### src/rtl/cacheline_adaptor_pkg.sv
// Shared cacheline constants, adaptor state type and line-alignment helper.
package cacheline_adaptor_pkg;

  localparam int LINE_W      = 256;
  localparam int BEAT_W      = 64;
  localparam int NUM_BEATS   = LINE_W / BEAT_W;
  localparam int OFFSET_BITS = 5;

  typedef enum logic [1:0] {
    ST_IDLE,
    ST_RD,
    ST_WR,
    ST_DONE
  } state_e;

  function automatic logic [31:0] line_align(input logic [31:0] addr);
    return {addr[31:OFFSET_BITS], {OFFSET_BITS{1'b0}}};
  endfunction

endpackage

### src/rtl/cacheline_adaptor_if.sv
// Cache-side and memory-side bus of the cacheline adaptor.
// master: the environment (cache controller + memory); slave: the adaptor.
interface cacheline_adaptor_if;
  import cacheline_adaptor_pkg::*;

  logic [31:0]       address_i;
  logic              read_i;
  logic              write_i;
  logic [LINE_W-1:0] line_i;
  logic [LINE_W-1:0] line_o;
  logic              resp_o;
  logic [31:0]       address_o;
  logic              read_o;
  logic              write_o;
  logic [BEAT_W-1:0] burst_o;
  logic [BEAT_W-1:0] burst_i;
  logic              resp_i;
  logic              error_o;

  modport master (
    output address_i, read_i, write_i, line_i, burst_i, resp_i,
    input  line_o, resp_o, address_o, read_o, write_o, burst_o, error_o
  );

  modport slave (
    input  address_i, read_i, write_i, line_i, burst_i, resp_i,
    output line_o, resp_o, address_o, read_o, write_o, burst_o, error_o
  );

endinterface

### src/rtl/cacheline_adaptor_beat_counter.sv
// Two-bit beat index with enable and synchronous clear; wraps after the last beat.
module cacheline_adaptor_beat_counter
  import cacheline_adaptor_pkg::*;
(
  input  logic       clk,
  input  logic       i_clr,
  input  logic       i_en,
  output logic [1:0] o_cnt,
  output logic       o_last
);

  logic [1:0] r_cnt;

  always_ff @(posedge clk) begin
    if (i_clr)     r_cnt <= 2'd0;
    else if (i_en) r_cnt <= r_cnt + 2'd1;
  end

  assign o_cnt  = r_cnt;
  assign o_last = (r_cnt == 2'(NUM_BEATS - 1));

endmodule

### src/rtl/cacheline_adaptor.sv
// Converts one 256-bit line read/write into a 4 x 64-bit memory burst.
// Optional stall watchdog: define CACHELINE_ADAPTOR_TIMEOUT_EN.
module cacheline_adaptor
  import cacheline_adaptor_pkg::*;
#(
  parameter int TIMEOUT = 255
) (
  input logic                clk,
  input logic                rst,
  cacheline_adaptor_if.slave bus
);

  state_e            r_state;
  logic [31:0]       r_addr;
  logic [LINE_W-1:0] r_buf;
  logic [LINE_W-1:0] r_line;
  logic [BEAT_W-1:0] r_burst;
  logic              r_read;
  logic              r_write;
  logic              r_resp;

  logic [1:0]        w_beat;
  logic [1:0]        w_next_beat;
  logic              w_last;
  logic              w_busy;
  logic              w_accept;
  logic              w_beat_en;
  logic              w_beat_clr;
  logic              w_timeout;

  assign w_busy      = (r_state == ST_RD) || (r_state == ST_WR);
  assign w_accept    = (r_state == ST_IDLE) && (bus.read_i || bus.write_i);
  assign w_beat_en   = w_busy && bus.resp_i;
  assign w_beat_clr  = rst || w_accept || w_timeout;
  assign w_next_beat = w_beat + 2'd1;

  cacheline_adaptor_beat_counter u_beat_counter (
    .clk    (clk),
    .i_clr  (w_beat_clr),
    .i_en   (w_beat_en),
    .o_cnt  (w_beat),
    .o_last (w_last)
  );

`ifdef CACHELINE_ADAPTOR_TIMEOUT_EN
  logic [7:0] r_stall;
  logic       r_error;

  // Counts consecutive stall cycles of the current burst.
  always_ff @(posedge clk) begin
    if (rst) begin
      r_stall <= 8'd0;
      r_error <= 1'b0;
    end else begin
      if (!w_busy || bus.resp_i) r_stall <= 8'd0;
      else                       r_stall <= r_stall + 8'd1;
      if (w_timeout) r_error <= 1'b1;
    end
  end

  assign w_timeout   = w_busy && !bus.resp_i && (r_stall == 8'(TIMEOUT - 1));
  assign bus.error_o = r_error;
`else
  assign w_timeout   = 1'b0;
  // Always 0: TIMEOUT only matters when the watchdog is built in.
  assign bus.error_o = (TIMEOUT < 0);
`endif

  // Write data is captured once at acceptance; later line_i changes are ignored.
  always_ff @(posedge clk) begin
    if (w_accept && bus.write_i) r_buf <= bus.line_i;
  end

  always_ff @(posedge clk) begin
    if (rst) begin
      r_state <= ST_IDLE;
      r_addr  <= 32'd0;
      r_line  <= '0;
      r_burst <= '0;
      r_read  <= 1'b0;
      r_write <= 1'b0;
      r_resp  <= 1'b0;
    end else begin
      r_resp <= 1'b0;
      case (r_state)
        ST_IDLE: begin
          if (bus.write_i) begin
            r_state <= ST_WR;
            r_write <= 1'b1;
            r_addr  <= line_align(bus.address_i);
            r_burst <= bus.line_i[BEAT_W-1:0];
          end else if (bus.read_i) begin
            r_state <= ST_RD;
            r_read  <= 1'b1;
            r_addr  <= line_align(bus.address_i);
          end
        end
        ST_RD: begin
          if (w_timeout) begin
            r_state <= ST_DONE;
            r_read  <= 1'b0;
            r_resp  <= 1'b1;
          end else if (bus.resp_i) begin
            r_line[BEAT_W*w_beat +: BEAT_W] <= bus.burst_i;
            if (w_last) begin
              r_state <= ST_DONE;
              r_read  <= 1'b0;
              r_resp  <= 1'b1;
            end
          end
        end
        ST_WR: begin
          if (w_timeout) begin
            r_state <= ST_DONE;
            r_write <= 1'b0;
            r_resp  <= 1'b1;
          end else if (bus.resp_i) begin
            if (w_last) begin
              r_state <= ST_DONE;
              r_write <= 1'b0;
              r_resp  <= 1'b1;
            end else begin
              r_burst <= r_buf[BEAT_W*w_next_beat +: BEAT_W];
            end
          end
        end
        ST_DONE: r_state <= ST_IDLE;
        default: r_state <= ST_IDLE;
      endcase
    end
  end

  assign bus.address_o = r_addr;
  assign bus.read_o    = r_read;
  assign bus.write_o   = r_write;
  assign bus.resp_o    = r_resp;
  assign bus.line_o    = r_line;
  assign bus.burst_o   = r_burst;

endmodule

### src/flat_wrapper.sv
// flat-port wrapper written by rule: the top's interface ports become plain ports
module cacheline_adaptor_flat import cacheline_adaptor_pkg::*;
#(
  parameter int TIMEOUT = 255
)
  (clk, rst, bus_address_i, bus_read_i, bus_write_i, bus_line_i, bus_burst_i, bus_resp_i, bus_line_o, bus_resp_o, bus_address_o, bus_read_o, bus_write_o, bus_burst_o, bus_error_o);
  cacheline_adaptor_if bus_i ();
  input logic clk;
  input logic rst;
  input wire logic [$bits(bus_i.address_i)-1:0] bus_address_i;
  input wire logic [$bits(bus_i.read_i)-1:0] bus_read_i;
  input wire logic [$bits(bus_i.write_i)-1:0] bus_write_i;
  input wire logic [$bits(bus_i.line_i)-1:0] bus_line_i;
  input wire logic [$bits(bus_i.burst_i)-1:0] bus_burst_i;
  input wire logic [$bits(bus_i.resp_i)-1:0] bus_resp_i;
  output wire logic [$bits(bus_i.line_o)-1:0] bus_line_o;
  output wire logic [$bits(bus_i.resp_o)-1:0] bus_resp_o;
  output wire logic [$bits(bus_i.address_o)-1:0] bus_address_o;
  output wire logic [$bits(bus_i.read_o)-1:0] bus_read_o;
  output wire logic [$bits(bus_i.write_o)-1:0] bus_write_o;
  output wire logic [$bits(bus_i.burst_o)-1:0] bus_burst_o;
  output wire logic [$bits(bus_i.error_o)-1:0] bus_error_o;
  assign bus_i.address_i = bus_address_i;
  assign bus_i.read_i = bus_read_i;
  assign bus_i.write_i = bus_write_i;
  assign bus_i.line_i = bus_line_i;
  assign bus_i.burst_i = bus_burst_i;
  assign bus_i.resp_i = bus_resp_i;
  assign bus_line_o = bus_i.line_o;
  assign bus_resp_o = bus_i.resp_o;
  assign bus_address_o = bus_i.address_o;
  assign bus_read_o = bus_i.read_o;
  assign bus_write_o = bus_i.write_o;
  assign bus_burst_o = bus_i.burst_o;
  assign bus_error_o = bus_i.error_o;
  cacheline_adaptor #(.TIMEOUT(TIMEOUT)) u_core (.clk(clk), .rst(rst), .bus(bus_i));
endmodule
### config.mk
export PLATFORM = asap7
export DESIGN_NAME = cacheline_adaptor_flat
export DESIGN_NICKNAME = d
export VERILOG_FILES = /design/src/rtl/cacheline_adaptor_pkg.sv /design/src/rtl/cacheline_adaptor_if.sv /design/src/rtl/cacheline_adaptor_beat_counter.sv /design/src/rtl/cacheline_adaptor.sv /design/src/flat_wrapper.sv
export SDC_FILE = /design/constraint.sdc
export NUM_CORES = 1
export LEC_CHECK = 0
export ABC_AREA = 1
export CORE_MARGIN = 1
export CORE_UTILIZATION = 55
export CORNER = TC
export CTS_CLUSTER_SIZE = 28
export DETAILED_ROUTE_END_ITERATION = 7
export DONT_BUFFER_PORTS = 1
export GPL_TIMING_DRIVEN = 0
export HOLD_SLACK_MARGIN = 5.0
export MAX_ROUTING_LAYER = M5
export PLACE_DENSITY = 0.87
export SLEW_MARGIN = 20
export SYNTH_ARGS = -nofsm -noshare
export SYNTH_HDL_FRONTEND = slang
export SYNTH_SLANG_ARGS = --single-unit
### constraint.sdc
# times in ps, capacitances in fF
create_clock -name clk -period 260 [get_ports clk]
set_input_delay 78 -clock clk [delete_from_list [all_inputs] [get_ports clk]]
set_output_delay 78 -clock clk [all_outputs]
set_load 5 [all_outputs]
After elaboration in Yosys (flattened, before gate mapping). Cells that the tools add are included.

Register bits: 615. Bits of input ports: 357. Output and inout port bits: 356. Word-level logic and storage cells: 69.

Add/subtract/negate cells: 2. Eq/ne operators: 15. Shift operators: 3. Muxes and demuxes: 20. Bitwise gates (word level): 2. Reduce and logical (&&, ||, !) cells: 18.

Operator list (number): bitwise mux 256 bit (1); variable shift 64 x 34 -> 256 bit (first input constant) (1); variable part select 256 x 9 -> 64 bit (1); variable part select 64 x 34 -> 256 bit (1); 2-to-1 mux 64 bit (3); one-hot mux 64 bit (2 select lines) (1); 2-to-1 mux 32 bit (2); negation 8 -> 34 bit (1); inequality test 2 bit (second input constant) (8); 2-to-1 mux 2 bit (4); AND reduction 4 bit (2); equality test 2 bit (second input constant) (3); 2-to-1 mux 1 bit (6); one-hot mux 2 bit (3 select lines) (1); nonzero test 2 bit (3); AND reduction 5 bit (1); inequality test 2 x 1 -> 1 bit (second input constant) (2); one-hot mux 1 bit (2 select lines) (2); AND reduction 2 bit (2); logical AND 1 bit (3); logical OR 1 bit (3); inequality test 3 bit (second input constant) (1); AND reduction 3 bit (1); OR reduction 3 bit (1); 5 further kinds (6).

Logic depth before layout (Yosys ltp). Gate-level depths: netlist (run 1).

Word-level depth: 5. Gate-level depth with buffers: 9. Depth with buffers taken out: 8.

By module. From an unflattened synthesis (run 1), not the netlist that was laid out.

Cell total of the unflattened synthesis: 3108. Area, all modules: 414.407 um2.

By module, submodules not included: cacheline_adaptor (instances 1, cells each 3095, area each 412.774 um2, seq. area each 177.293 um2); cacheline_adaptor_beat_counter (instances 1, cells each 13, area each 1.633 um2, seq. area each 0.583 um2).

Worst setup path after synthesis (run 1). Ideal clock, no wire load.

Path kind: flip-flop to flip-flop. From: reg u_core.r_state[1]. To: reg u_core.r_burst[13] (netlist: u_core.bus.burst_o[13]). Library setup time: 21.5 ps. Data arrival time: 239.2 ps. Data required time: 238.5 ps. Setup slack: -0.6 ps. Cell stages (with the launch flop): 10. Buffers on the path: 2. Clock period less this slack: 260.6 ps. Cells stage by stage: DFFHQNx1 > INVx2 > NAND2x1 > INVx1 > BUFx3 > BUFx3 > NOR2x1 > NOR3x1 > NAND2x1 > AOI21x1.

Word-level cells in the longest chain between the ends: 3. Elaborated cells on any way between the ends: 8. Those cells by class: 4 x eq/ne; 1 x mux; 3 x reduce/logical.

Ends and longest elaborated chain: start, declared (line cacheline_adaptor.sv:13) `state_e r_state;`; start signal, assigned (line cacheline_adaptor.sv:76) `r_state <= ST_IDLE;`; start signal, assigned (line cacheline_adaptor.sv:88) `r_state <= ST_WR;`; start signal, assigned (line cacheline_adaptor.sv:93) `r_state <= ST_RD;`; equality test 2 bit / zero test 2 bit (equally long branches) (line cacheline_adaptor.sv:85) `case (r_state)`; inequality test 2 bit (no line) / nonzero test 2 bit (equally long branches); AND reduction 4 bit (no line); end signal, assigned (line cacheline_adaptor.sv:91) `r_burst <= bus.line_i[BEAT_W-1:0];`; end signal, assigned (line cacheline_adaptor.sv:123) `r_burst <= r_buf[BEAT_W*w_next_beat +: BEAT_W];`; end, declared (line cacheline_adaptor.sv:17) `logic [BEAT_W-1:0] r_burst;`.

Parallel ways exist; a longest one is shown, timed or not. A chain may end at the register's enable or synchronous reset.

Final worst setup path (run 1).
From: reg u_core.r_state[0]. To: reg u_core.r_line[211] (netlist: u_core.bus.line_o[211]).

Word-level cells in the longest chain between the ends: 2.

Ends and longest elaborated chain: equality test 2 x 1 -> 1 bit (line cacheline_adaptor.sv:85); AND reduction 2 bit (no line); end signal, assigned by index (line cacheline_adaptor.sv:104) `r_line[BEAT_W*w_beat +: BEAT_W] <= bus.burst_i;`; end, declared (line cacheline_adaptor.sv:16) `logic [LINE_W-1:0] r_line;`.

No other way between the ends.

==> results of run 1 <==
[timing repair]
action	4_1_cts	5_1_grt
endpoints found under the setup margin	926	835
setup buffers	200	137
gates resized for setup	703	310
pin swaps	10	51
cloned	16	16
hold buffers	621	9
endpoints found under the hold margin	540	9
[area by class of cell]
| type | count | area, um^2 |
|---|---|---|
| multi-input combinational | 1828 | 207.8 |
| fill | 2202 | 195.4 |
| sequential | 610 | 177.9 |
| timing repair buffer | 999 | 83.06 |
| buffer | 242 | 37.32 |
| inverter | 493 | 27.16 |
| clock buffer | 51 | 13.54 |
| tap | 253 | 7.377 |
| clock inverter | 8 | 1.239 |
| tie | 6 | 0.2624 |
[power groups by stage]
stage          clock, uW  combinational (uW)  sequential [uW]
3_3_place_gp           0                4760             5030
4_1_cts             2100                5600             4990
6_report            2160                6280             5070
2_1_floorplan          0                4270             4980
3_5_place_dp           0                4820             5040
5_1_grt             2200                6410             5090
[cells by family (layout without fill, tap and decap cells)]
family                 count (synthesis)  count (layout)  synth area share, %
buffers and inverters                736            1793                10.05
flip-flops                           610             610                42.42
AND/OR/NAND/NOR                     1055            1055                25.82
other                                  1               6              0.01043
XOR/XNOR                               1               1              0.03825
AO/OA/AOI/OAI                        772             772                21.66
[metrics by stage]
| step | std cells | cell area, um^2 | util, % | setup TNS, ps | setup slack (ps) |
|---|---|---|---|---|---|
| after global placement | 3433 | 426.9 | 56.84 | -11880 | -46.26 |
| after floorplan | 3180 | 419.5 | - | -21.60 | -0.5440 |
| after detailed placement | 3433 | 426.9 | 56.84 | -12353 | -47.31 |
| after CTS | 4329 | 525.7 | 70.00 | -885.9 | -9.887 |
| after global routing | 4490 | 555.6 | 73.98 | -10596 | -30.53 |
| final | 4490 | 555.6 | 73.98 | -8677 | -30.03 |
[worst max-delay path by stage]
stage | slack, ps | to | cells past startpoint
2_1_floorplan | -0.5 | u_core.bus.burst_o[23] | 9
4_1_cts | -10 | u_core.bus.line_o[228] | 9
5_1_grt | -31 | u_core.bus.line_o[213] | 9
3_5_place_dp | -47 | u_core.bus.line_o[219] | 7
6_report | -30 | u_core.bus.line_o[211] | 9
3_3_place_gp | -46 | u_core.bus.line_o[254] | 7
[critical path, cell delays in order, from the launching register on]
cell and delay (ps):
DFFHQNx1 60, BUFx6f 26, BUFx6f 19, NOR2x2 11, INVx2 14, NOR2x2 20, BUFx12f 29, BUFx4 36
AO21x1 28, AOI21x1 15
[state kept, by name, summed over array words and instances (netlist names)]
name / count
u_core.bus.read_o: 1
u_core.bus.resp_o: 1
u_core.u_beat_counter.o_cnt: 2
u_core.r_state: 2
u_core.bus.write_o: 1
u_core.bus.burst_o: 64
u_core.r_buf: 256
u_core.bus.line_o: 256
u_core.bus.address_o: 27
[synth_stat cells, types with 60 or more instances]
master and instances:
NOR2x1 625, DFFHQNx1 610, BUFx3 92, NAND2x1 139, AOI21x1 199, AOI211x1 189, NAND3x1 66, INVx1 487
NOR3x1 152, OA21x2 60, AO21x1 322, OR3x1 65, BUFx2 125
[routing by layer]
metal,share of wire (%),vias up
M1,-,12130
M2,26,18910
M3,50,4630
M4,17,899
M5,6.7,0
M6,0,0
M7,0,-
==> metrics.csv, run 1 <==
metric,value,unit
syn_avg_cell_area,0.1321,um^2
min_period_over_period,111.5,%
r2r_start,u_core.r_state[0],
track_usage,24.28,%
insertion_delay,102,ps
worstSetupPathType,reg2reg,
htree_levels,2,
cts_tree,done,
p_sw,5466,uW
layout-drive-gt1-share,44.02,%
cp-start-kind,flop,
p_per_area,24330,mW/mm^2
fp.dieW,29.61,um
gp_congestion,0.6501,
hold_viol,0,
pwr-share-seq,37.5,%
drtAntennaViolNets,0,
worst_slack,-30.03,ps
holdPathStages,4,
rr_worst_depth,9,
yosysWarnings,1,
wl_m4,2696,um
holdPathEnd,u_core.r_state[1],
critPathRequiredTime,337,ps
ys_seq_area_share,42.42,%
root_buffer,BUFx8,
synth_seq_cells,610,
busiest_layer,M3,
port_buffers,0,
max_freq,3.448,GHz
grt.m4_usage,8.222,%
netlist_top_cells_area,"DFFHQNx1 42%, NOR2x1 13%, AOI211x1 7.9%, AO21x1 6.7%, NOR3x1 5.8%",
combPwrFrac,46.5,%
grt_max_degree,26,
drt_first_iter_violations,666,
relSlewSlack,71.71,%
final_cell_mix,"696 x BUFx2, 609 x DFFHQNx1, 515 x NOR2x1",
power.internal,8051,uW
nets,4571,
wl,15900,um
rsz0062_at_grt,true,
path_clk_slew,32,ps
cts-buffers-inserted,34,
dieArea,876.8,um^2
status,"complete, but fails checks",
grt_use_m2,35.53,%
tightest_slew,90.54,ps
area_delta_synth_final,32.52,%
wl_m3,7972,um
setup_violations,734,
min_period,290.0,ps
grt_pass1_vias,31470,
total_power,13520,uW
final_common_cell,BUFx2,
clock_path_buffers,3,
synthCells,3175,
post-dp-hpwl,8717,um
r2r_setup_slack,-30,ps
skew,17.15,ps
async_flop_share,0,%
vias,36570,
antennaDiodeCount,0,
wire_per_inst,3.541,um
die_h,29.61,um
cellLeakagePower,0.5508,uW
crit_start,u_core.r_state[0],
timing.rr.end,u_core.bus.line_o[211],
ioPinCount,713,
p_sw_share,40.43,%
initial_core_util,55.83,%
peakVddDrop,12690,uV
slew_viol_final,0,
end_kind,flop,
synthFlopType,DFFHQNx1,
yosys.area.top_type,DFFHQNx1,
synth_area,419.3,um^2
hold_path_class,in2reg,
rows,101,
p_clk_share,16.0,%
drc_errors,0,
yosysUniqueCellTypes,27,
fin_hold_ws,2.915,ps
grt_overflow,0,
synth_top_area_share,42.42,%
critPathArrivalTime,367,ps
clock-sinks,610,
maxCapViolCount,0,
routed_via_density,8.145,
cp_max_fo,8,
violations,setup timing,
m3_usage,40.36,%
grt_first_pass_wirelength,19930,um
m2Wirelength,4160,um
core-area,751.0,um^2
holdCritStartpoint,bus_resp_i,
firstDrtPassIters,4,
(Power assumes the default switching activity.)
==> inputs of run 2 (changes only) <==
--- a/config.mk
+++ b/config.mk
@@ -10,4 +10,5 @@
 export CORE_UTILIZATION = 55
 export CORNER = TC
+export CTS_CLUSTER_DIAMETER = 50
 export CTS_CLUSTER_SIZE = 28
 export DETAILED_ROUTE_END_ITERATION = 7
==> constraint.sdc (replaced) <==
# times in ps, capacitances in fF
create_clock -name clk -period 260 [get_ports clk]
set_input_delay 78 -clock clk [delete_from_list [all_inputs] [get_ports clk]]
set_output_delay 78 -clock clk [all_outputs]
set_load 10 [all_outputs]
==> run 2 against run 1 <==
Compared with the run above: the flow still finishes with violations (setup timing); flip-flop and latch count stayed put; cell area is 4.2% higher; first-iteration DRC count is 17% higher; combinational power is 19% higher; count of clock-buffer cells in the layout is 26 lower; clock skew is 4.6 ps lower; clock power is 27% lower; hold slack better by 0.86 ps; critical path type is now reg2out; largest cell class unchanged; largest power group unchanged.
==> metrics.csv, run 2 (synthesized netlist as in run 1, its figures left out) <==
metric,value,unit
holdPathEnd,u_core.bus.burst_o[39],
relSlewSlack,68.95,%
cts-buffers-inserted,25,
final_common_cell,BUFx2,
cts_tree,done,
clock_path_buffers,3,
skew,12.56,ps
grt_first_pass_wirelength,20420,um
track_usage,24.86,%
cellLeakagePower,0.5938,uW
cp-start-kind,flop,
htree_levels,1,
critPathTopFamily,flip-flops,
max_freq,3.379,GHz
worstPathCellList,INVx3,
postPlaceCellArea,426.9,um^2
post-dp-hpwl,8717,um
rr_worst_depth,9,
nets,4746,
grt_max_degree,29,
design_area,579.0,um^2
min_period,296.0,ps
drt_first_iter_violations,777,
vias,39120,
cp_max_fo,2,
setup_tns,-10146,ps
holdPathStages,4,
slew_viol_final,0,
maxCapViolCount,0,
antennaDiodeCount,0,
die_h,29.61,um
root_buffer,BUFx8,
hold_path_class,in2reg,
violations,setup timing,
initial_core_util,55.83,%
setup_violations,634,
worstSetupPathType,reg2out,
dieArea,876.8,um^2
r2r_setup_slack,-35,ps
wl,17410,um
fp.dieW,29.61,um
ioPinCount,713,
grt_overflow,0,
critPathArrivalTime,218,ps
area_delta_synth_final,38.08,%
slowest_delay,74,ps
nFillCells,2056,
p_per_area,24520,mW/mm^2
peakVddDrop,11930,uV
grt_pass1_vias,32200,
final_cell_mix,"808 x BUFx2, 610 x DFFHQNx1, 496 x NOR2x1",
gp_congestion,0.6501,
final_core_util,77.09,%
routed_via_density,8.426,
timing.rr.end,u_core.bus.line_o[15],
r2r_start,u_core.u_beat_counter.o_cnt[0],
end_kind,output pin,
drc_errors,0,
path_clk_slew,27,ps
clock-sinks,610,
firstDrtPassIters,4,
status,"complete, but fails checks",
holdCritStartpoint,bus_line_i[39],
rows,101,
insertion_delay,103,ps
tightest_slew,99.38,ps
critPathRequiredTime,182,ps
rsz0062_at_grt,true,
port_buffers,0,
min_period_over_period,113.8,%
layout-drive-gt1-share,47.30,%
drtAntennaViolNets,0,
hold_viol,0,
core-area,751.0,um^2
worst_slack,-35.96,ps
wire_per_inst,3.751,um
critical_path.slowest_cell,DFFHQNx1,
crit_buf_inv,1,
[run 2: changes by cell type in the layout (fill, tap and decap cells not counted), moves of 26 or more]
cell,before,now
NOR3x2,2,44
INVx2,337,3
INVx3,22,351
BUFx3,343,390
NOR3x1,150,108
BUFx2,696,808
BUFx12f,93,119
[run 2: what timing repair did]
item / 4_1_cts / 5_1_grt
endpoints found under the hold margin: 585 / 15
gates resized for setup: 969 / 509
setup buffers: 263 / 131
setup endpoints to repair: 911 / 933
gates cloned: 11 / 42
pin swaps: 7 / 166
hold buffers: 730 / 15
[run 2: per-stage QoR]
step / hold WS, ps / std cells / setup slack (ps) / total power (uW)
finish: 3.775 / 4642 / -35.96 / 14190
global placement: 52.46 / 3433 / -46.26 / 10250
detailed placement: 52.89 / 3433 / -47.31 / 10320
global route: 4.370 / 4642 / -38.24 / 14330
CTS: 5.030 / 4462 / -27.38 / 12680
floorplan: 51.38 / 3180 / -0.5440 / 9710
[run 2: layout make-up]
| cell class | instances | area (um^2) | share of cell area, % |
|---|---|---|---|
| Clock inverter | 2 | 0.2479 | 0.04281 |
| Multi-Input combinational cell | 1828 | 214.2 | 37.00 |
| Tap cell | 253 | 7.377 | 1.274 |
| Tie cell | 6 | 0.2624 | 0.04533 |
| Buffer | 239 | 37.02 | 6.394 |
| Timing Repair Buffer | 1186 | 102.3 | 17.66 |
| Clock buffer | 25 | 7.582 | 1.310 |
| Inverter | 493 | 32.15 | 5.553 |
| Sequential cell | 610 | 177.9 | 30.72 |
[run 2: how the worst max path moves through the flow]
stage / startpoint / slack (ps) / to / cells after the start
2_1_floorplan: u_core.r_state[1] / -0.5 / u_core.bus.burst_o[23] / 9
3_3_place_gp: u_core.u_beat_counter.o_cnt[1] / -46 / u_core.bus.line_o[254] / 7
3_5_place_dp: u_core.u_beat_counter.o_cnt[1] / -47 / u_core.bus.line_o[219] / 7
4_1_cts: u_core.bus.line_o[252] / -27 / bus_line_o[252] / 1
5_1_grt: u_core.bus.line_o[2] / -38 / bus_line_o[2] / 1
6_report: u_core.bus.line_o[2] / -36 / bus_line_o[2] / 1
[run 2: routing by layer]
| metal | vias up | wire, um | GRT usage [%] |
|---|---|---|---|
| M5 | 0 | 1129 | 6.927 |
| M6 | 0 | 0 | - |
| M2 | 20180 | 4468 | 36.17 |
| M7 | - | 0 | - |
| M3 | 5462 | 8812 | 41.34 |
| M1 | 12420 | - | - |
| M4 | 1055 | 2999 | 8.518 |
[run 2: power by group]
part           internal, uW  switching (uW)
clock                   632             939
sequential             4340             784
combinational          2990            4510
